**src/rtl/riscv_csr_pkg.sv**
```systemverilog
// Shared definitions for the writeback trap sequencer: cause codes, CSR
// addresses, FSM state encoding and the internal trap-event payload.
package riscv_csr_pkg;

   localparam int unsigned XLEN    = 32;
   localparam int unsigned CAUSE_W = 5;

   // Synchronous exception cause codes
   localparam logic [CAUSE_W-1:0] CAUSE_IAM  = 5'd0;
   localparam logic [CAUSE_W-1:0] CAUSE_II   = 5'd2;
   localparam logic [CAUSE_W-1:0] CAUSE_BK   = 5'd3;
   localparam logic [CAUSE_W-1:0] CAUSE_LAM  = 5'd4;
   localparam logic [CAUSE_W-1:0] CAUSE_ECFM = 5'd11;

   // Interrupt cause codes
   localparam logic [CAUSE_W-1:0] CAUSE_MSI  = 5'd3;
   localparam logic [CAUSE_W-1:0] CAUSE_MTI  = 5'd7;
   localparam logic [CAUSE_W-1:0] CAUSE_MEI  = 5'd11;

   // Machine-mode CSR addresses
   localparam logic [11:0] CSR_MSTATUS = 12'h300;
   localparam logic [11:0] CSR_MTVEC   = 12'h305;
   localparam logic [11:0] CSR_MEPC    = 12'h341;
   localparam logic [11:0] CSR_MCAUSE  = 12'h342;
   localparam logic [11:0] CSR_MTVAL   = 12'h343;

   typedef enum logic {
      ST_IDLE  = 1'b0,
      ST_FLUSH = 1'b1
   } trap_state_e;

   typedef enum logic [1:0] {
      EV_NONE = 2'd0,
      EV_EXP  = 2'd1,
      EV_INT  = 2'd2,
      EV_MRET = 2'd3
   } trap_ev_e;

   typedef struct packed {
      trap_ev_e            ev;
      logic [CAUSE_W-1:0]  cause;
      logic [XLEN-1:0]     mtval;
      logic [XLEN-1:0]     pc;
   } trap_evt_t;

   // Highest-priority exception cause; only meaningful when a flag is set
   function automatic logic [CAUSE_W-1:0] exc_cause(input logic iam, input logic ii,
                                                    input logic bk, input logic lam);
      if (iam)      return CAUSE_IAM;
      else if (ii)  return CAUSE_II;
      else if (bk)  return CAUSE_BK;
      else if (lam) return CAUSE_LAM;
      else          return CAUSE_ECFM;
   endfunction

   // Highest-priority enabled interrupt; m = {meip, mtip, msip} already masked
   function automatic logic [CAUSE_W-1:0] irq_cause(input logic [2:0] m);
      if (m[2])      return CAUSE_MEI;
      else if (m[0]) return CAUSE_MSI;
      else           return CAUSE_MTI;
   endfunction

endpackage

```
**src/rtl/wb_trap_ctrl_if.sv**
```systemverilog
// WB/CSR-file bundle around the trap sequencer.
//   master: pipeline/CSR side, drives mem2wb_* and CSR state, reads trap outputs
//   slave : wb_trap_ctrl, reads mem2wb_* and CSR state, drives trap outputs
interface wb_trap_ctrl_if;
   import riscv_csr_pkg::*;

   // Retiring instruction
   logic                mem2wb_valid;
   logic [XLEN-1:0]     mem2wb_pc_ffout;
   logic [XLEN-1:0]     mem2wb_instr_ffout;
   logic                mem2wb_rv16;
   logic [XLEN-1:0]     mem2wb_badaddr;
   logic                mem2wb_e_iam;
   logic                mem2wb_e_ii;
   logic                mem2wb_e_bk;
   logic                mem2wb_e_lam;
   logic                mem2wb_e_ecfm;
   logic                mem2wb_mret;

   // Current CSR state
   logic                mstatus_mie;
   logic                mie_meie;
   logic                mie_mtie;
   logic                mie_msie;
   logic [XLEN-1:0]     mtvec;
   logic [XLEN-1:0]     mepc;

   // Trap outputs
   logic                wb2csrfile_exp;
   logic                wb2csrfile_int;
   logic                wb2csrfile_mret;
   logic [CAUSE_W-1:0]  wb2csrfile_causecode;
   logic [XLEN-1:0]     wb2csrfile_mtval;
   logic                wb2csrfile_rv16;
   logic [2:0]          irq_pending_sync;
   logic                flush;
   logic                redirect_valid;
   logic [XLEN-1:0]     redirect_pc;

   modport master (
      output mem2wb_valid, mem2wb_pc_ffout, mem2wb_instr_ffout, mem2wb_rv16,
             mem2wb_badaddr, mem2wb_e_iam, mem2wb_e_ii, mem2wb_e_bk,
             mem2wb_e_lam, mem2wb_e_ecfm, mem2wb_mret,
             mstatus_mie, mie_meie, mie_mtie, mie_msie, mtvec, mepc,
      input  wb2csrfile_exp, wb2csrfile_int, wb2csrfile_mret,
             wb2csrfile_causecode, wb2csrfile_mtval, wb2csrfile_rv16,
             irq_pending_sync, flush, redirect_valid, redirect_pc
   );

   modport slave (
      input  mem2wb_valid, mem2wb_pc_ffout, mem2wb_instr_ffout, mem2wb_rv16,
             mem2wb_badaddr, mem2wb_e_iam, mem2wb_e_ii, mem2wb_e_bk,
             mem2wb_e_lam, mem2wb_e_ecfm, mem2wb_mret,
             mstatus_mie, mie_meie, mie_mtie, mie_msie, mtvec, mepc,
      output wb2csrfile_exp, wb2csrfile_int, wb2csrfile_mret,
             wb2csrfile_causecode, wb2csrfile_mtval, wb2csrfile_rv16,
             irq_pending_sync, flush, redirect_valid, redirect_pc
   );

endinterface

```
**src/rtl/irq_sync.sv**
```systemverilog
// Multi-flop synchroniser for one raw interrupt line.
//   clk, rst_n : clock, async active-low clear
//   d_i        : raw asynchronous input
//   q_o        : synchronised output, SYNC_STAGES cycles behind d_i
module irq_sync #(
   parameter int unsigned SYNC_STAGES = 2
) (
   input  logic clk,
   input  logic rst_n,
   input  logic d_i,
   output logic q_o
);

   logic [SYNC_STAGES-1:0] sync_q;

   // Shift chain; the last stage is the only one the core may look at
   always_ff @(posedge clk or negedge rst_n) begin
      if (!rst_n) sync_q <= '0;
      else        sync_q <= {sync_q[SYNC_STAGES-2:0], d_i};
   end

   assign q_o = sync_q[SYNC_STAGES-1];

endmodule

```
**src/rtl/wb_trap_ctrl.sv**
```systemverilog
// Writeback-stage trap sequencer feeding the CSR file.
//   clk, cpurst_n        : clock, async active-low reset
//   irq_meip/mtip/msip   : raw asynchronous interrupt lines
//   bus (slave)          : retiring instruction + CSR state in,
//                          CSR strobes / cause / mtval, flush and redirect out
module wb_trap_ctrl
   import riscv_csr_pkg::*;
#(
   parameter int unsigned SYNC_STAGES  = 2,
   parameter int unsigned FLUSH_CYCLES = 3,
   parameter int unsigned VECTORED     = 1
) (
   input  logic          clk,
   input  logic          cpurst_n,
   input  logic          irq_meip,
   input  logic          irq_mtip,
   input  logic          irq_msip,
   wb_trap_ctrl_if.slave bus
);

   localparam int unsigned CNT_W = (FLUSH_CYCLES > 1) ? $clog2(FLUSH_CYCLES) : 1;

   logic [2:0]          irq_sync_c;      // {meip, mtip, msip}
   logic [2:0]          irq_mask_c;
   logic                irq_en_c;
   logic                exc_any_c;
   logic [XLEN-1:0]     base_c;
   trap_evt_t           evt_c;

   trap_state_e         state_q, state_d;
   logic [CNT_W-1:0]    cnt_q, cnt_d;
   logic                flush_q, flush_d;
   logic                exp_q, exp_d;
   logic                int_q, int_d;
   logic                mret_q, mret_d;
   logic                rvld_q, rvld_d;
   logic                rv16_q, rv16_d;
   logic [CAUSE_W-1:0]  cause_q, cause_d;
   logic [XLEN-1:0]     mtval_q, mtval_d;
   logic [XLEN-1:0]     rpc_q, rpc_d;

   // PC is captured into mepc by the CSR file itself; mtvec mode bits are ignored
   logic unused_c;
   assign unused_c = ^{bus.mem2wb_pc_ffout, bus.mtvec[1:0]};

   irq_sync #(.SYNC_STAGES(SYNC_STAGES)) u_sync_meip (
      .clk(clk), .rst_n(cpurst_n), .d_i(irq_meip), .q_o(irq_sync_c[2]));
   irq_sync #(.SYNC_STAGES(SYNC_STAGES)) u_sync_mtip (
      .clk(clk), .rst_n(cpurst_n), .d_i(irq_mtip), .q_o(irq_sync_c[1]));
   irq_sync #(.SYNC_STAGES(SYNC_STAGES)) u_sync_msip (
      .clk(clk), .rst_n(cpurst_n), .d_i(irq_msip), .q_o(irq_sync_c[0]));

   assign irq_mask_c = irq_sync_c & {bus.mie_meie, bus.mie_mtie, bus.mie_msie};
   assign irq_en_c   = bus.mstatus_mie & (|irq_mask_c);
   assign exc_any_c  = bus.mem2wb_e_iam | bus.mem2wb_e_ii | bus.mem2wb_e_bk |
                       bus.mem2wb_e_lam | bus.mem2wb_e_ecfm;
   assign base_c     = {bus.mtvec[XLEN-1:2], 2'b00};

   // Event arbitration for the retiring instruction: exception > interrupt > mret
   always_comb begin
      evt_c = '0;
      if (exc_any_c) begin
         evt_c.ev    = EV_EXP;
         evt_c.cause = exc_cause(bus.mem2wb_e_iam, bus.mem2wb_e_ii,
                                 bus.mem2wb_e_bk, bus.mem2wb_e_lam);
         evt_c.pc    = base_c;
         if (bus.mem2wb_e_iam)      evt_c.mtval = bus.mem2wb_badaddr;
         else if (bus.mem2wb_e_ii)  evt_c.mtval = bus.mem2wb_instr_ffout;
         else if (bus.mem2wb_e_bk)  evt_c.mtval = '0;
         else if (bus.mem2wb_e_lam) evt_c.mtval = bus.mem2wb_badaddr;
         else                       evt_c.mtval = '0;
      end else if (irq_en_c) begin
         evt_c.ev    = EV_INT;
         evt_c.cause = irq_cause(irq_mask_c);
         evt_c.pc    = (VECTORED != 0) ? base_c + (XLEN'(evt_c.cause) << 2) : base_c;
      end else if (bus.mem2wb_mret) begin
         evt_c.ev    = EV_MRET;
         evt_c.pc    = bus.mepc;
      end
   end

   // Next state / registered outputs
   always_comb begin
      state_d = state_q;
      cnt_d   = cnt_q;
      flush_d = flush_q;
      exp_d   = 1'b0;
      int_d   = 1'b0;
      mret_d  = 1'b0;
      rvld_d  = 1'b0;
      rv16_d  = rv16_q;
      cause_d = cause_q;
      mtval_d = mtval_q;
      rpc_d   = rpc_q;

      unique case (state_q)
         ST_IDLE: begin
            flush_d = 1'b0;
            if (bus.mem2wb_valid && (evt_c.ev != EV_NONE)) begin
               state_d = ST_FLUSH;
               cnt_d   = CNT_W'(FLUSH_CYCLES - 1);
               flush_d = 1'b1;
               exp_d   = (evt_c.ev == EV_EXP);
               int_d   = (evt_c.ev == EV_INT);
               mret_d  = (evt_c.ev == EV_MRET);
               rvld_d  = 1'b1;
               rv16_d  = bus.mem2wb_rv16;
               cause_d = evt_c.cause;
               mtval_d = evt_c.mtval;
               rpc_d   = evt_c.pc;
            end
         end
         ST_FLUSH: begin
            // Counter holds the flush cycles still owed after the current one
            if (cnt_q == '0) begin
               state_d = ST_IDLE;
               flush_d = 1'b0;
            end else begin
               cnt_d   = cnt_q - CNT_W'(1);
               flush_d = 1'b1;
            end
         end
         default: state_d = ST_IDLE;
      endcase
   end

   always_ff @(posedge clk or negedge cpurst_n) begin
      if (!cpurst_n) begin
         state_q <= ST_IDLE;
         cnt_q   <= '0;
         flush_q <= 1'b0;
         exp_q   <= 1'b0;
         int_q   <= 1'b0;
         mret_q  <= 1'b0;
         rvld_q  <= 1'b0;
         rv16_q  <= 1'b0;
         cause_q <= '0;
         mtval_q <= '0;
         rpc_q   <= '0;
      end else begin
         state_q <= state_d;
         cnt_q   <= cnt_d;
         flush_q <= flush_d;
         exp_q   <= exp_d;
         int_q   <= int_d;
         mret_q  <= mret_d;
         rvld_q  <= rvld_d;
         rv16_q  <= rv16_d;
         cause_q <= cause_d;
         mtval_q <= mtval_d;
         rpc_q   <= rpc_d;
      end
   end

   assign bus.wb2csrfile_exp       = exp_q;
   assign bus.wb2csrfile_int       = int_q;
   assign bus.wb2csrfile_mret      = mret_q;
   assign bus.wb2csrfile_causecode = cause_q;
   assign bus.wb2csrfile_mtval     = mtval_q;
   assign bus.wb2csrfile_rv16      = rv16_q;
   assign bus.irq_pending_sync     = irq_sync_c;
   assign bus.flush                = flush_q;
   assign bus.redirect_valid       = rvld_q;
   assign bus.redirect_pc          = rpc_q;

endmodule

```
**src/flat_wrapper.sv**
```systemverilog
// flat-port wrapper written by rule: the top's interface ports become plain ports
module wb_trap_ctrl_flat import riscv_csr_pkg::*;
#(
   parameter int unsigned SYNC_STAGES  = 2,
   parameter int unsigned FLUSH_CYCLES = 3,
   parameter int unsigned VECTORED     = 1
)
  (clk, cpurst_n, irq_meip, irq_mtip, irq_msip, bus_mem2wb_valid, bus_mem2wb_pc_ffout, bus_mem2wb_instr_ffout, bus_mem2wb_rv16, bus_mem2wb_badaddr, bus_mem2wb_e_iam, bus_mem2wb_e_ii, bus_mem2wb_e_bk, bus_mem2wb_e_lam, bus_mem2wb_e_ecfm, bus_mem2wb_mret, bus_mstatus_mie, bus_mie_meie, bus_mie_mtie, bus_mie_msie, bus_mtvec, bus_mepc, bus_wb2csrfile_exp, bus_wb2csrfile_int, bus_wb2csrfile_mret, bus_wb2csrfile_causecode, bus_wb2csrfile_mtval, bus_wb2csrfile_rv16, bus_irq_pending_sync, bus_flush, bus_redirect_valid, bus_redirect_pc);
  wb_trap_ctrl_if bus_i ();
  input  logic clk;
  input  logic cpurst_n;
  input  logic irq_meip;
  input  logic irq_mtip;
  input  logic irq_msip;
  input wire logic [$bits(bus_i.mem2wb_valid)-1:0] bus_mem2wb_valid;
  input wire logic [$bits(bus_i.mem2wb_pc_ffout)-1:0] bus_mem2wb_pc_ffout;
  input wire logic [$bits(bus_i.mem2wb_instr_ffout)-1:0] bus_mem2wb_instr_ffout;
  input wire logic [$bits(bus_i.mem2wb_rv16)-1:0] bus_mem2wb_rv16;
  input wire logic [$bits(bus_i.mem2wb_badaddr)-1:0] bus_mem2wb_badaddr;
  input wire logic [$bits(bus_i.mem2wb_e_iam)-1:0] bus_mem2wb_e_iam;
  input wire logic [$bits(bus_i.mem2wb_e_ii)-1:0] bus_mem2wb_e_ii;
  input wire logic [$bits(bus_i.mem2wb_e_bk)-1:0] bus_mem2wb_e_bk;
  input wire logic [$bits(bus_i.mem2wb_e_lam)-1:0] bus_mem2wb_e_lam;
  input wire logic [$bits(bus_i.mem2wb_e_ecfm)-1:0] bus_mem2wb_e_ecfm;
  input wire logic [$bits(bus_i.mem2wb_mret)-1:0] bus_mem2wb_mret;
  input wire logic [$bits(bus_i.mstatus_mie)-1:0] bus_mstatus_mie;
  input wire logic [$bits(bus_i.mie_meie)-1:0] bus_mie_meie;
  input wire logic [$bits(bus_i.mie_mtie)-1:0] bus_mie_mtie;
  input wire logic [$bits(bus_i.mie_msie)-1:0] bus_mie_msie;
  input wire logic [$bits(bus_i.mtvec)-1:0] bus_mtvec;
  input wire logic [$bits(bus_i.mepc)-1:0] bus_mepc;
  output wire logic [$bits(bus_i.wb2csrfile_exp)-1:0] bus_wb2csrfile_exp;
  output wire logic [$bits(bus_i.wb2csrfile_int)-1:0] bus_wb2csrfile_int;
  output wire logic [$bits(bus_i.wb2csrfile_mret)-1:0] bus_wb2csrfile_mret;
  output wire logic [$bits(bus_i.wb2csrfile_causecode)-1:0] bus_wb2csrfile_causecode;
  output wire logic [$bits(bus_i.wb2csrfile_mtval)-1:0] bus_wb2csrfile_mtval;
  output wire logic [$bits(bus_i.wb2csrfile_rv16)-1:0] bus_wb2csrfile_rv16;
  output wire logic [$bits(bus_i.irq_pending_sync)-1:0] bus_irq_pending_sync;
  output wire logic [$bits(bus_i.flush)-1:0] bus_flush;
  output wire logic [$bits(bus_i.redirect_valid)-1:0] bus_redirect_valid;
  output wire logic [$bits(bus_i.redirect_pc)-1:0] bus_redirect_pc;
  assign bus_i.mem2wb_valid = bus_mem2wb_valid;
  assign bus_i.mem2wb_pc_ffout = bus_mem2wb_pc_ffout;
  assign bus_i.mem2wb_instr_ffout = bus_mem2wb_instr_ffout;
  assign bus_i.mem2wb_rv16 = bus_mem2wb_rv16;
  assign bus_i.mem2wb_badaddr = bus_mem2wb_badaddr;
  assign bus_i.mem2wb_e_iam = bus_mem2wb_e_iam;
  assign bus_i.mem2wb_e_ii = bus_mem2wb_e_ii;
  assign bus_i.mem2wb_e_bk = bus_mem2wb_e_bk;
  assign bus_i.mem2wb_e_lam = bus_mem2wb_e_lam;
  assign bus_i.mem2wb_e_ecfm = bus_mem2wb_e_ecfm;
  assign bus_i.mem2wb_mret = bus_mem2wb_mret;
  assign bus_i.mstatus_mie = bus_mstatus_mie;
  assign bus_i.mie_meie = bus_mie_meie;
  assign bus_i.mie_mtie = bus_mie_mtie;
  assign bus_i.mie_msie = bus_mie_msie;
  assign bus_i.mtvec = bus_mtvec;
  assign bus_i.mepc = bus_mepc;
  assign bus_wb2csrfile_exp = bus_i.wb2csrfile_exp;
  assign bus_wb2csrfile_int = bus_i.wb2csrfile_int;
  assign bus_wb2csrfile_mret = bus_i.wb2csrfile_mret;
  assign bus_wb2csrfile_causecode = bus_i.wb2csrfile_causecode;
  assign bus_wb2csrfile_mtval = bus_i.wb2csrfile_mtval;
  assign bus_wb2csrfile_rv16 = bus_i.wb2csrfile_rv16;
  assign bus_irq_pending_sync = bus_i.irq_pending_sync;
  assign bus_flush = bus_i.flush;
  assign bus_redirect_valid = bus_i.redirect_valid;
  assign bus_redirect_pc = bus_i.redirect_pc;
  wb_trap_ctrl #(.SYNC_STAGES(SYNC_STAGES), .FLUSH_CYCLES(FLUSH_CYCLES), .VECTORED(VECTORED)) u_core (.clk(clk), .cpurst_n(cpurst_n), .irq_meip(irq_meip), .irq_mtip(irq_mtip), .irq_msip(irq_msip), .bus(bus_i));
endmodule
```
**config.mk**
```make
export PLATFORM = ihp-sg13g2
export DESIGN_NAME = wb_trap_ctrl_flat
export DESIGN_NICKNAME = d
export VERILOG_FILES = /design/src/rtl/riscv_csr_pkg.sv /design/src/rtl/wb_trap_ctrl_if.sv /design/src/rtl/irq_sync.sv /design/src/rtl/wb_trap_ctrl.sv /design/src/flat_wrapper.sv
export SDC_FILE = /design/constraint.sdc
export NUM_CORES = 1
export LEC_CHECK = 0
export ABC_AREA = 1
export BUFFER_PORTS_ARGS = -buffer_cell sg13g2_buf_2
export CORE_ASPECT_RATIO = 0.7
export CORE_UTILIZATION = 51
export CTS_BUF_LIST = sg13g2_buf_4
export DETAILED_ROUTE_END_ITERATION = 7
export PLACE_DENSITY = 0.89
export SYNTH_ARGS = -nofsm -noshare
export SYNTH_HDL_FRONTEND = slang
export SYNTH_HIERARCHICAL = 1
export SYNTH_SLANG_ARGS = --single-unit
```
**constraint.sdc**
```tcl
create_clock -name clk -period 4.65 [get_ports clk]
set_input_delay 0.465 -clock clk [delete_from_list [all_inputs] [get_ports clk]]
set_output_delay 0.465 -clock clk [all_outputs]
set_load 0.01 [all_outputs]
```
Word-level counts from Yosys, hierarchy flattened
Cells that the tools add are included.

Flip-flop bits (word level): 83. Input bits: 177.

Add/subtract/negate cells: 2. Eq/ne operators: 5. Muxes and demuxes: 33. Bitwise operators: 7. Reduce and logical (&&, ||, !) cells: 6.

Operators with widths (count): 32-bit two-way mux (8); 5-bit two-way mux (7); 32-bit by 7-bit adder with 32-bit output (1); 1-bit two-way mux (9); 2-bit two-way mux (4); 7-bit two-way mux (1); 2-bit == test (second input constant) (2); 4-bit two-way mux (1); 1-bit OR (4); 2-bit one-hot mux with 2 select lines (1); 2-bit AND reduction (2); 3-bit bitwise AND (1); 3-bit two-way mux (1); 3-bit OR reduction (1); 2-bit by 1-bit == test with 1-bit output (second input constant) (1); 2-bit logical NOT (1); 2-bit by 1-bit != test with 1-bit output (second input constant) (1); 2-bit != test (second input constant) (1); 1-bit one-hot mux with 2 select lines (1); 2-bit nonzero test (1); 2-bit by 1-bit subtractor with 2-bit output (second input constant) (1); 1-bit bitwise AND (1); 1-bit logical AND (1); 1-bit NOT (1).

Logic depth before layout (Yosys ltp)
Gate-level depths: netlist of run 1.

Depth in word-level cells: 11. Depth in mapped cells: 18.

By module
The synthesis of run 1 kept the hierarchy.

Modules (own cells, without submodules): wb_trap_ctrl (instances 1, cells each 485, area an instance 7284.4 µm², sequential area each 3723.1 µm²); irq_sync (instances 3, cells each 2, area an instance 98.0 µm², sequential area each 98.0 µm²).

Least setup slack after synthesis of run 1
OpenSTA, ideal clock, no wires.

Kind: input-to-reg. Start: in bus_mie_msie. End: reg u_core.rpc_q[31], in the netlist u_core/bus.redirect_pc[31]. Library setup time: 0.121 ns. Data arrival time: 2.347 ns. Data required time: 4.529 ns. Slack: 2.182 ns. Stages on the path: 17. Path buffers: 0. Cells stage by stage: nand2_1 > nand3_1 > nand2_2 > nand3_1 > nand2_2 > nand4_1 > nor3_2 > nand4_1 > nor3_2 > nand4_1 > nor3_2 > nand3_1 > nor3_2 > nand4_1 > nand2_1 > nand2_2 > a21oi_2.

Word-level cells in the longest chain between the ends: 8.

Ends and longest elaborated chain: start, declared (line flat_wrapper.sv:29) `input wire logic [$bits(bus_i.mie_msie)-1:0] bus_mie_msie;`; 3-bit bitwise AND (*) (line wb_trap_ctrl.sv:53) `assign irq_mask_c = irq_sync_c & {bus.mie_meie, bus.mie_mtie, bus.mie_msie};`; 3-bit two-way mux / 3-bit OR reduction (equally long branches) (line riscv_csr_pkg.sv:59, wb_trap_ctrl.sv:54); 5-bit two-way mux / 1-bit bitwise AND (equally long branches) (line riscv_csr_pkg.sv:58, wb_trap_ctrl.sv:54); 5-bit two-way mux / 2-bit two-way mux (equally long branches) (line wb_trap_ctrl.sv:72) `end else if (irq_en_c) begin`; 5-bit two-way mux / 7-bit two-way mux (equally long branches) (line wb_trap_ctrl.sv:62) `if (exc_any_c) begin`; 32-bit by 7-bit adder with 32-bit output / 2-bit nonzero test (equally long branches) (line wb_trap_ctrl.sv:75, wb_trap_ctrl.sv:99); 32-bit two-way mux / 1-bit logical AND (equally long branches) (line wb_trap_ctrl.sv:72, wb_trap_ctrl.sv:99); 32-bit two-way mux / 2-bit AND reduction (equally long branches); end signal, assigned (line wb_trap_ctrl.sv:151) `rpc_q <= rpc_d;`; end, declared (line wb_trap_ctrl.sv:40) `logic [XLEN-1:0] rpc_q, rpc_d;`.

Mark *: on every way between the ends. The rest lies on a longest branch, timed or not. The select of a mux whose other input is x is not followed. A chain may end at the register's enable or synchronous reset.

Worst setup path after layout of run 1
Start: in bus_mie_meie. End: reg u_core.rpc_q[31], in the netlist u_core/bus.redirect_pc[31].

Word-level cells in the longest chain between the ends: 8.

Ends and longest elaborated chain: start, declared (line flat_wrapper.sv:27) `input wire logic [$bits(bus_i.mie_meie)-1:0] bus_mie_meie;`; 3-bit bitwise AND (*) (line wb_trap_ctrl.sv:53); branches (longest 7 deep; another with 32-bit by 7-bit adder with 32-bit output).

Every way passes the cells marked *. The select of a mux whose other input is x is not followed.

==> impl_metrics.tcl, run 1 <==
set metrics [dict create \
    port_buffers 219 \
    p_total_uw 2366 \
    synth_area_leaders "dfrbpq_1 53%, a22oi_1 8.6%, nand2_1 6.3%" \
    die_y_um 137.0 \
    numCtsBuffers 17 \
    cts.sinks 82 \
    worstPathMaxFanout 5 \
    crit_type "input pin to flop" \
    min_path_type "flop to flop" \
    violations "max-fanout violations" \
    grtUsageTotal_pct 11.43 \
    rsz0062_at_grt "false" \
    p_leak_uw 0.3221 \
    dp_cells 732 \
    core_mm2 0.01429 \
    cts_tree "done" \
    final_area_mm2 0.01005 \
    setup_violations 0 \
    wl_um 21630 \
    syn_area_mm2 0.007581 \
    status "finished with violations" \
    worst_r2r_startpoint "u_core/u_sync_meip/sync_q[1]" \
    routabilityCongestion 0.5888 \
    yosysTopAreaCellShare_pct 53.01 \
    skew_ns 0.007190 \
    area_growth_pct 32.58 \
    fin_crit_sh_pct 58.97 \
    dpl_cell_area_mm2 0.009727 \
    dieArea_mm2 0.02476 \
    syn_inst 491 \
    grt_pass1_wl_um 32570 \
    clk_pin_slew_ns 0.05 \
    ys_seq_area_share_pct 53.01 \
    io_pins 255 \
    cts_root_buf "buf_4" \
    r2r-end "u_core/bus.redirect_pc[31]" \
    grt_pass1_vias 4646 \
    antenna_found_initial 0 \
    required_ns 4.83 \
    drv_fanout 1 \
    crit_slowest_cell "nand4_1" \
    viasPerCell 6.030 \
    die_w_um 180.7 \
    drtPass1Iterations 6 \
    route.antenna.remaining_nets 0 \
    cts_resized 0 \
    finalMaxSlewViolations 0 \
    overflow 0 \
    synth-main-ff-cell "dfrbpq_1" \
    hold_viol 0 \
    max_cap_viol_count 0 \
    hp-start "u_core/u_sync_msip/sync_q[0]" \
    layout.nets 928 \
    rrSetupSlack_ns 1.95 \
    dp.final_hpwl_um 18110 \
    cts_max_path_buffers 2 \
    routedWlPerCell_um 28.34 \
    max-slew-margin-rel_pct 83.80 \
    ir_worst_vdd_mv 10.14 \
    grt_max_degree 17 \
    synth_nets 668 \
    p_per_area_mw_per_mm2 235.5 \
    final.setup.tns_ns 0 \
    drt_iter0_drc 378 \
    rows 26 \
    initial_core_util_pct 53.03 \
    start_kind "input pin" \
    postCtsHoldBufs 0 \
    timing.fmax_mhz 364.7 \
    cts_max_level 4 \
    num_vias 4601 \
    taps 0 \
    fillers 726 \
    r2r_cells 18 \
    cts_setup_buffers 0 \
    yosysTopAreaCell "dfrbpq_1" \
    min_to "u_core/u_sync_msip/sync_q[1]" \
    drive_above_1_share_pct 32.37 \
    synth-seq-cells 82 \
    min_delay_path_depth 0 \
    yosys_warnings 7 \
    clock_latency_ns 0.29 \
    drcViolationCount 0 \
    hold_ws_ns 0.1981 \
    endpoint_kind "flop" \
    arrival_ns 2.92 \
    max_stage_delay_ns 0.24 \
    layout_min_cycle_time_ns 2.742 \
    antenna_cells 0 \
    worst_pin_slew_ns 0.4061 \
    avgSynthCellArea_um2 15.44 \
    synth_cell_type_count 22 \
    cp_cell_sequence "buf_2 > nand2_2 > nand2_1 > nand2_2 > nand3_1 > nand2_2 > nand4_1 > nor3_2 > nand4_1 > nor3_2 > nand4_1 > nor3_2 > nand3_1 > nor3_2 > nand3_1 > nand2_1 > nand2_1 > nand2_2 > a21oi_2" \
    final_cells 763 \
]
-- routing by layer --
metal	wire, µm	vias up	part of all wire [%]	track usage [%]
Metal1	-	2305	-	-
Metal2	11730	2135	54	29.30
Metal3	9089	157	42	17.62
Metal4	774	4	3.6	0.1622
Metal5	31	-	0.14	0
-- critical path: cells and delay by family --
family / cells / cell delay [ns]
AO/OA/AOI/OAI: 1 / 0.05
buffers and inverters: 1 / 0.06
AND/OR/NAND/NOR: 17 / 2.32
-- synthesized netlist by cell type (all sizes together), types with 4 or more instances --
cell type / number
inv: 70
nand3b: 5
a21oi: 13
dfrbpq: 82
buf: 31
o21ai: 47
nand2: 72
nand3: 23
nor2: 31
nand4: 4
nand2b: 9
nor2b: 4
a221oi: 26
a22oi: 60
nor3: 7
-- layout make-up --
type	count	area [µm²]	area share, %
clock inverters	14	76.20	0.7583
flip-flops and latches	82	4017	39.97
repair buffers	272	2371	23.60
multi-input cells	307	2950	29.36
clock buffers	17	246.8	2.455
inverters	70	381.0	3.791
tie cells	1	7.258	0.07221
-- registers in the layout, indices dropped and copies added, names as in the netlist, 2 cells and up --
register and flops:
u_core/cnt_q 2, u_core/bus.redirect_pc 32, u_core/u_sync_msip/sync_q 2, u_core/bus.wb2csrfile_causecode 4, u_core/u_sync_meip/sync_q 2, u_core/bus.wb2csrfile_mtval 32
u_core/u_sync_mtip/sync_q 2
-- how the worst max path moves through the flow --
stage          slack (ns)                    startpoint                          to
2_1_floorplan        2.18                  bus_mie_msie  u_core/bus.redirect_pc[31]
3_3_place_gp         1.78                  bus_mie_meie  u_core/bus.redirect_pc[31]
3_5_place_dp         1.64                  bus_mie_meie  u_core/bus.redirect_pc[31]
4_1_cts              1.94                  bus_mie_meie  u_core/bus.redirect_pc[31]
5_1_grt              1.62  u_core/u_sync_meip/sync_q[1]  u_core/bus.redirect_pc[31]
6_report             1.91                  bus_mie_meie  u_core/bus.redirect_pc[31]
-- cells by family (layout without fill, tap and decap cells) --
group,after synthesis,in the layout,synth area share (%)
AOI/OAI and AO/OA,149,149,21.33
buffers and inverters,101,373,7.997
muxes,1,1,0.2394
and+or+nand+nor,157,157,17.33
other,1,1,0.09577
DFF,82,82,53.01
-- layout by cell type, fill, tap and decap left out, drive strengths merged --
cell type  instances
inv               84
nand3b             5
nand2             72
a21oi             13
nand3             23
nor2b              4
tielo              1
buf              289
dfrbpq            82
nand4              4
nand2b             9
a221oi            26
nor2              31
nor3               7
mux2               1
and2               2
a21o               3
a22oi             60
o21ai             47
-- stage by stage --
stage	setup WS (ns)	util (%)
floorplan	2.182	-
global route	1.623	70.31
detailed placement	1.642	68.05
global placement	1.784	68.05
CTS	1.940	70.31
finish	1.908	70.31
-- where the power goes --
part / total [µW] / switching, µW / internal (µW)
clock: 314 / 171 / 143
sequential: 1420 / 92.0 / 1330
combinational: 634 / 354 / 280
total: 2370 / 617 / 1750
No activity file was read; power rests on OpenSTA's default activity.
==> run 2: changes to the inputs <==
--- a/config.mk
+++ b/config.mk
@@ -8,10 +8,10 @@
 export ABC_AREA = 1
 export BUFFER_PORTS_ARGS = -buffer_cell sg13g2_buf_2
 export CORE_ASPECT_RATIO = 0.7
-export CORE_UTILIZATION = 51
+export CORE_UTILIZATION = 47
 export CTS_BUF_LIST = sg13g2_buf_4
 export DETAILED_ROUTE_END_ITERATION = 7
-export PLACE_DENSITY = 0.89
+export PLACE_DENSITY = 0.83
 export SYNTH_ARGS = -nofsm -noshare
 export SYNTH_HDL_FRONTEND = slang
 export SYNTH_HIERARCHICAL = 1
==> constraint.sdc (replaced) <==
create_clock -name clk -period 2.7 [get_ports clk]
set_input_delay 0.27 -clock clk [delete_from_list [all_inputs] [get_ports clk]]
set_output_delay 0.27 -clock clk [all_outputs]
set_load 0.01 [all_outputs]
==> impl_metrics.tcl, run 2 (synthesis gave the netlist of run 1 again) <==
set metrics [dict create \
    top_usage_layer "Metal2" \
    violations "max-fanout violations" \
    cts_max_level 4 \
    layout.nets 933 \
    fin_util_pct 65.42 \
    endpoint_kind "flop" \
    antenna_found_initial 0 \
    dpl_cell_area_mm2 0.009740 \
    crit_type "flop to flop" \
    max_cap_viol_count 0 \
    routedWlPerCell_um 28.02 \
    worstPathMaxFanout 5 \
    worst_pin_slew_ns 0.3969 \
    drt_iter0_drc 331 \
    layout_min_cycle_time_ns 2.502 \
    grtUsagemetal4_pct 0.1533 \
    dp.final_hpwl_um 18060 \
    viasPerCell 5.948 \
    final_common_cell "buf_2" \
    arrival_ns 2.69 \
    min_path_type "input pin to flop" \
    start_kind "flop" \
    ir_worst_vdd_mv 8.560 \
    crit_start "u_core/u_sync_meip/sync_q[1]" \
    required_ns 2.88 \
    area_growth_pct 33.17 \
    cts_max_path_buffers 2 \
    use_metal3_pct 18.04 \
    taps 0 \
    grt_pass1_wl_um 31740 \
    overflow 0 \
    fillers 809 \
    core_mm2 0.01543 \
    routabilityCongestion 0.5843 \
    p_per_area_mw_per_mm2 402.7 \
    grt_pass1_vias 4726 \
    cts_tree "done" \
    grtUsageTotal_pct 10.60 \
    numCtsBuffers 17 \
    max-slew-margin-rel_pct 84.17 \
    p_leak_uw 0.3902 \
    grt_max_degree 17 \
    setup_violations 0 \
    timing.fmax_mhz 399.6 \
    skew_ns 0.008005 \
    cts_root_buf "buf_4" \
    r2r_cells 20 \
    drcViolationCount 0 \
    fin_crit_sh_pct 92.67 \
    rrSetupSlack_ns 0.20 \
    multi_input_area_mm2 0.002950 \
    r2r-end "u_core/bus.redirect_pc[31]" \
    rows 27 \
    wl_um 21520 \
    metal2_usage_pct 24.88 \
    status "finished with violations" \
    port_buffers 219 \
    worst_r2r_startpoint "u_core/u_sync_meip/sync_q[1]" \
    clk_pin_slew_ns 0.05 \
    seqCellArea_mm2 0.004017 \
    initial_core_util_pct 49.12 \
    dieArea_mm2 0.02639 \
    route.antenna.remaining_nets 0 \
    die_y_um 141.3 \
    drtPass1Iterations 4 \
    io_pins 255 \
    die_w_um 186.8 \
    antenna_cells 0 \
    drive_above_1_share_pct 32.81 \
    final_area_mm2 0.01010 \
    clock_latency_ns 0.30 \
    num_vias 4568 \
    crit_end "u_core/bus.redirect_pc[31]" \
    finalMaxSlewViolations 0 \
    final_cell_mix "224 x buf_2, 84 x inv_1, 82 x dfrbpq_1" \
    drv_fanout 1 \
    hold_viol 0 \
    cts.sinks 82 \
]
==> run 2: layout make-up <==
cell class	instances	share of cell area (%)
Clock buffer	17	2.444
Clock inverter	14	0.7549
Inverter	70	3.774
Multi-Input combinational cell	307	29.22
Sequential cell	82	39.79
Tie cell	1	0.07189
Timing Repair Buffer	277	23.94
==> run 2: routing by layer <==
metal   share of wire, %  vias up  routed length (µm)
Metal3                47      135               10070
Metal1                 -     2314                   -
Metal2                50     2119               10840
Metal5                 0        -                   0
Metal4               2.8        0                 604
==> run 2: worst max-delay path: stages, from the launching register on <==
cell and delay [ns]:
dfrbpq_1 0.20, nand2_2 0.07, nand3_1 0.17, nand2_2 0.07, nand3_1 0.10, nand2_2 0.05, nand4_1 0.15, nor3_2 0.15
nand4_1 0.14, buf_2 0.12, nor3_2 0.08, nand4_1 0.11, buf_2 0.11, nor3_2 0.16, nand3_1 0.18, nor3_2 0.18
nand3_1 0.12, nand2_1 0.07, nand2_1 0.06, nand2_2 0.04, a21oi_2 0.05
==> run 2: power breakdown <==
group | switching (µW) | internal [µW]
Sequential | 157 | 2280
Combinational | 595 | 484
Clock | 299 | 245
==> run 2: how the worst min path moves through the flow <==
stage                                  from                           end  slack, ns  cells after the start
5_1_grt                            irq_msip  u_core/u_sync_msip/sync_q[0]       0.01                      1
3_3_place_gp   u_core/u_sync_msip/sync_q[0]  u_core/u_sync_msip/sync_q[1]       0.18                      0
2_1_floorplan  u_core/u_sync_meip/sync_q[0]  u_core/u_sync_meip/sync_q[1]       0.18                      0
3_5_place_dp   u_core/u_sync_mtip/sync_q[0]  u_core/u_sync_mtip/sync_q[1]       0.18                      0
4_1_cts                            irq_mtip  u_core/u_sync_mtip/sync_q[0]       0.05                      1
6_report                           irq_msip  u_core/u_sync_msip/sync_q[0]       0.06                      1
==> run 2: metrics by stage <==
stage / total power, µW / hold WS [ns] / instances / TNS (ns) / worst slack [ns]
after detailed placement: 3546 / 0.1842 / 733 / -0.05526 / -0.05526
after global placement: 3503 / 0.1846 / 733 / 0 / 0.1307
after floorplan: 2912 / 0.1836 / 491 / 0 / 0.4271
after global routing: 4270 / 0.01151 / 768 / -0.006195 / -0.006195
final: 4066 / 0.06055 / 768 / 0 / 0.1978
after CTS: 4083 / 0.04661 / 764 / 0 / 0.06938
==> run 2: timing repair <==
| item | CTS | global route |
|---|---|---|
| gates resized for setup | 0 | 0 |
| hold buffers | 0 | 0 |
| setup buffers | 0 | 4 |
| endpoints found under the setup margin | 0 | 4 |
==> run 3: changes to the inputs <==
--- a/config.mk
+++ b/config.mk
@@ -6,12 +6,15 @@
 export NUM_CORES = 1
 export LEC_CHECK = 0
 export ABC_AREA = 1
+export ABC_CLOCK_PERIOD_IN_PS = 2700
 export BUFFER_PORTS_ARGS = -buffer_cell sg13g2_buf_2
 export CORE_ASPECT_RATIO = 0.7
 export CORE_UTILIZATION = 47
 export CTS_BUF_LIST = sg13g2_buf_4
+export CTS_CLUSTER_SIZE = 7
 export DETAILED_ROUTE_END_ITERATION = 7
 export PLACE_DENSITY = 0.83
+export RECOVER_POWER = 100
 export SYNTH_ARGS = -nofsm -noshare
 export SYNTH_HDL_FRONTEND = slang
 export SYNTH_HIERARCHICAL = 1
==> impl_metrics.tcl, run 3 (synthesis gave the netlist of run 1 again) <==
set metrics [dict create \
    status "finished with violations" \
    violations "max-fanout violations" \
    drive_above_1_share_pct 22.27 \
    cts_max_path_buffers 2 \
    final_cell_mix "143 x buf_2, 134 x buf_1, 84 x inv_1" \
    wl_um 21440 \
    numCtsBuffers 17 \
    cts_max_level 4 \
    final_common_cell "buf_2" \
    cp_cell_sequence "nand2_2 > nand3_1 > nand2_2 > nand3_1 > nand2_2 > nand4_1 > nor3_2 > nand4_1 > buf_2 > nor3_2 > nand4_1 > buf_2 > nor3_2 > nand3_1 > nor3_2 > nand3_1 > nand2_1 > nand2_1 > nand2_2 > a21oi_2" \
    worstPathMaxFanout 5 \
    endpoint_kind "flop" \
    routabilityCongestion 0.5843 \
    fin_util_pct 64.47 \
    p_per_area_mw_per_mm2 398.2 \
    layout.nets 933 \
    overflow 0 \
    cts_setup_buffers 0 \
    port_buffers 219 \
    finalMaxSlewViolations 0 \
    crit_slowest_cell "dfrbpq_1" \
    multi_input_area_mm2 0.002950 \
    grt_pass1_wl_um 31740 \
    clk_pin_slew_ns 0.05 \
    postCtsHoldBufs 0 \
    drt_iter0_drc 410 \
    cts.sinks 82 \
    setup_violations 0 \
    min_path_type "input pin to flop" \
    final_area_mm2 0.009948 \
    crit_type "flop to flop" \
    required_ns 2.88 \
    clock_latency_ns 0.29 \
    dp.final_hpwl_um 18060 \
    start_kind "flop" \
    die_y_um 141.3 \
    drv_fanout 1 \
    layout_min_cycle_time_ns 2.513 \
    p_leak_uw 0.3882 \
    routedWlPerCell_um 27.91 \
    drtPass1Iterations 4 \
    grt_max_degree 17 \
    dpl_cell_area_mm2 0.009740 \
    initial_core_util_pct 49.12 \
    cts_root_buf "buf_4" \
    fin_crit_sh_pct 93.07 \
    grtUsageTotal_pct 10.60 \
    arrival_ns 2.69 \
    num_vias 4568 \
    max-slew-margin-rel_pct 83.77 \
    max_cap_viol_count 0 \
    fin_ws_ns 0.1872 \
    core_mm2 0.01543 \
    io_pins 255 \
    skew_ns 0.007610 \
    antenna_found_initial 0 \
    drcViolationCount 0 \
    timing.fmax_mhz 398.0 \
    taps 0 \
    seqCellArea_mm2 0.004017 \
    final.setup.tns_ns 0 \
    die_w_um 186.8 \
    worst_pin_slew_ns 0.4070 \
    antenna_cells 0 \
    grt_pass1_vias 4726 \
    hold_viol 0 \
    cts_tree "done" \
    p_total_uw 3961 \
    fillers 846 \
    ir_worst_vdd_mv 7.177 \
    pre_cts_slack_ns -0.05526 \
    viasPerCell 5.948 \
    rows 27 \
    route.antenna.remaining_nets 0 \
    max_stage_delay_ns 0.20 \
    dieArea_mm2 0.02639 \
    area_growth_pct 31.24 \
    cts_resized 0 \
]
run 3: power by group:
part | internal (µW) | switching (µW)
registers | 2280 | 149
clock network | 245 | 295
logic | 392 | 596
run 3: area by class of cell:
type                            count  area share (%)
Timing Repair Buffer              277           22.82
Inverter                           70           3.830
Multi-Input combinational cell    307           29.66
Clock inverter                     14          0.7660
Tie cell                            1         0.07295
Clock buffer                       17           2.480
Sequential cell                    82           40.38
run 3: worst max-delay path, delay by kind of cell (launching register included):
kind	cells	cell delay, ns
AND/OR/NAND/NOR	17	1.92
buffers and inverters	2	0.23
flip-flops	1	0.20
AO/OA/AOI/OAI	1	0.05
run 3: path summary, 6_finish.rpt:
kind / startpoint / end / slack, ns / depth (start not counted)
worst max-delay path: u_core/u_sync_meip/sync_q[1] / u_core/bus.redirect_pc[31] / 0.19 / 20
worst min-delay path: irq_msip / u_core/u_sync_msip/sync_q[0] / 0.06 / 1
worst max register to register: u_core/u_sync_meip/sync_q[1] / u_core/bus.redirect_pc[31] / 0.19 / 20
worst min register to register: u_core/u_sync_mtip/sync_q[0] / u_core/u_sync_mtip/sync_q[1] / 0.20 / 0
max in group asynchronous: cpurst_n / u_core/bus.redirect_pc[6] / 1.79 / 3
min in group asynchronous: cpurst_n / u_core/bus.redirect_pc[0] / 0.29 / 1
run 3: per-stage QoR:
step                      cells  hold slack, ns
after floorplan             491          0.1836
after global placement      733          0.1846
after detailed placement    733          0.1842
after CTS                   764         0.04661
after global routing        768         0.01151
final                       768         0.06311
run 3: per-layer routing:
layer	up-vias	track usage, %	routed length (µm)
Metal2	2112	24.88	10840
Metal4	0	0.1533	629
Metal5	-	0	0
Metal3	139	18.04	9966
Metal1	2317	-	-
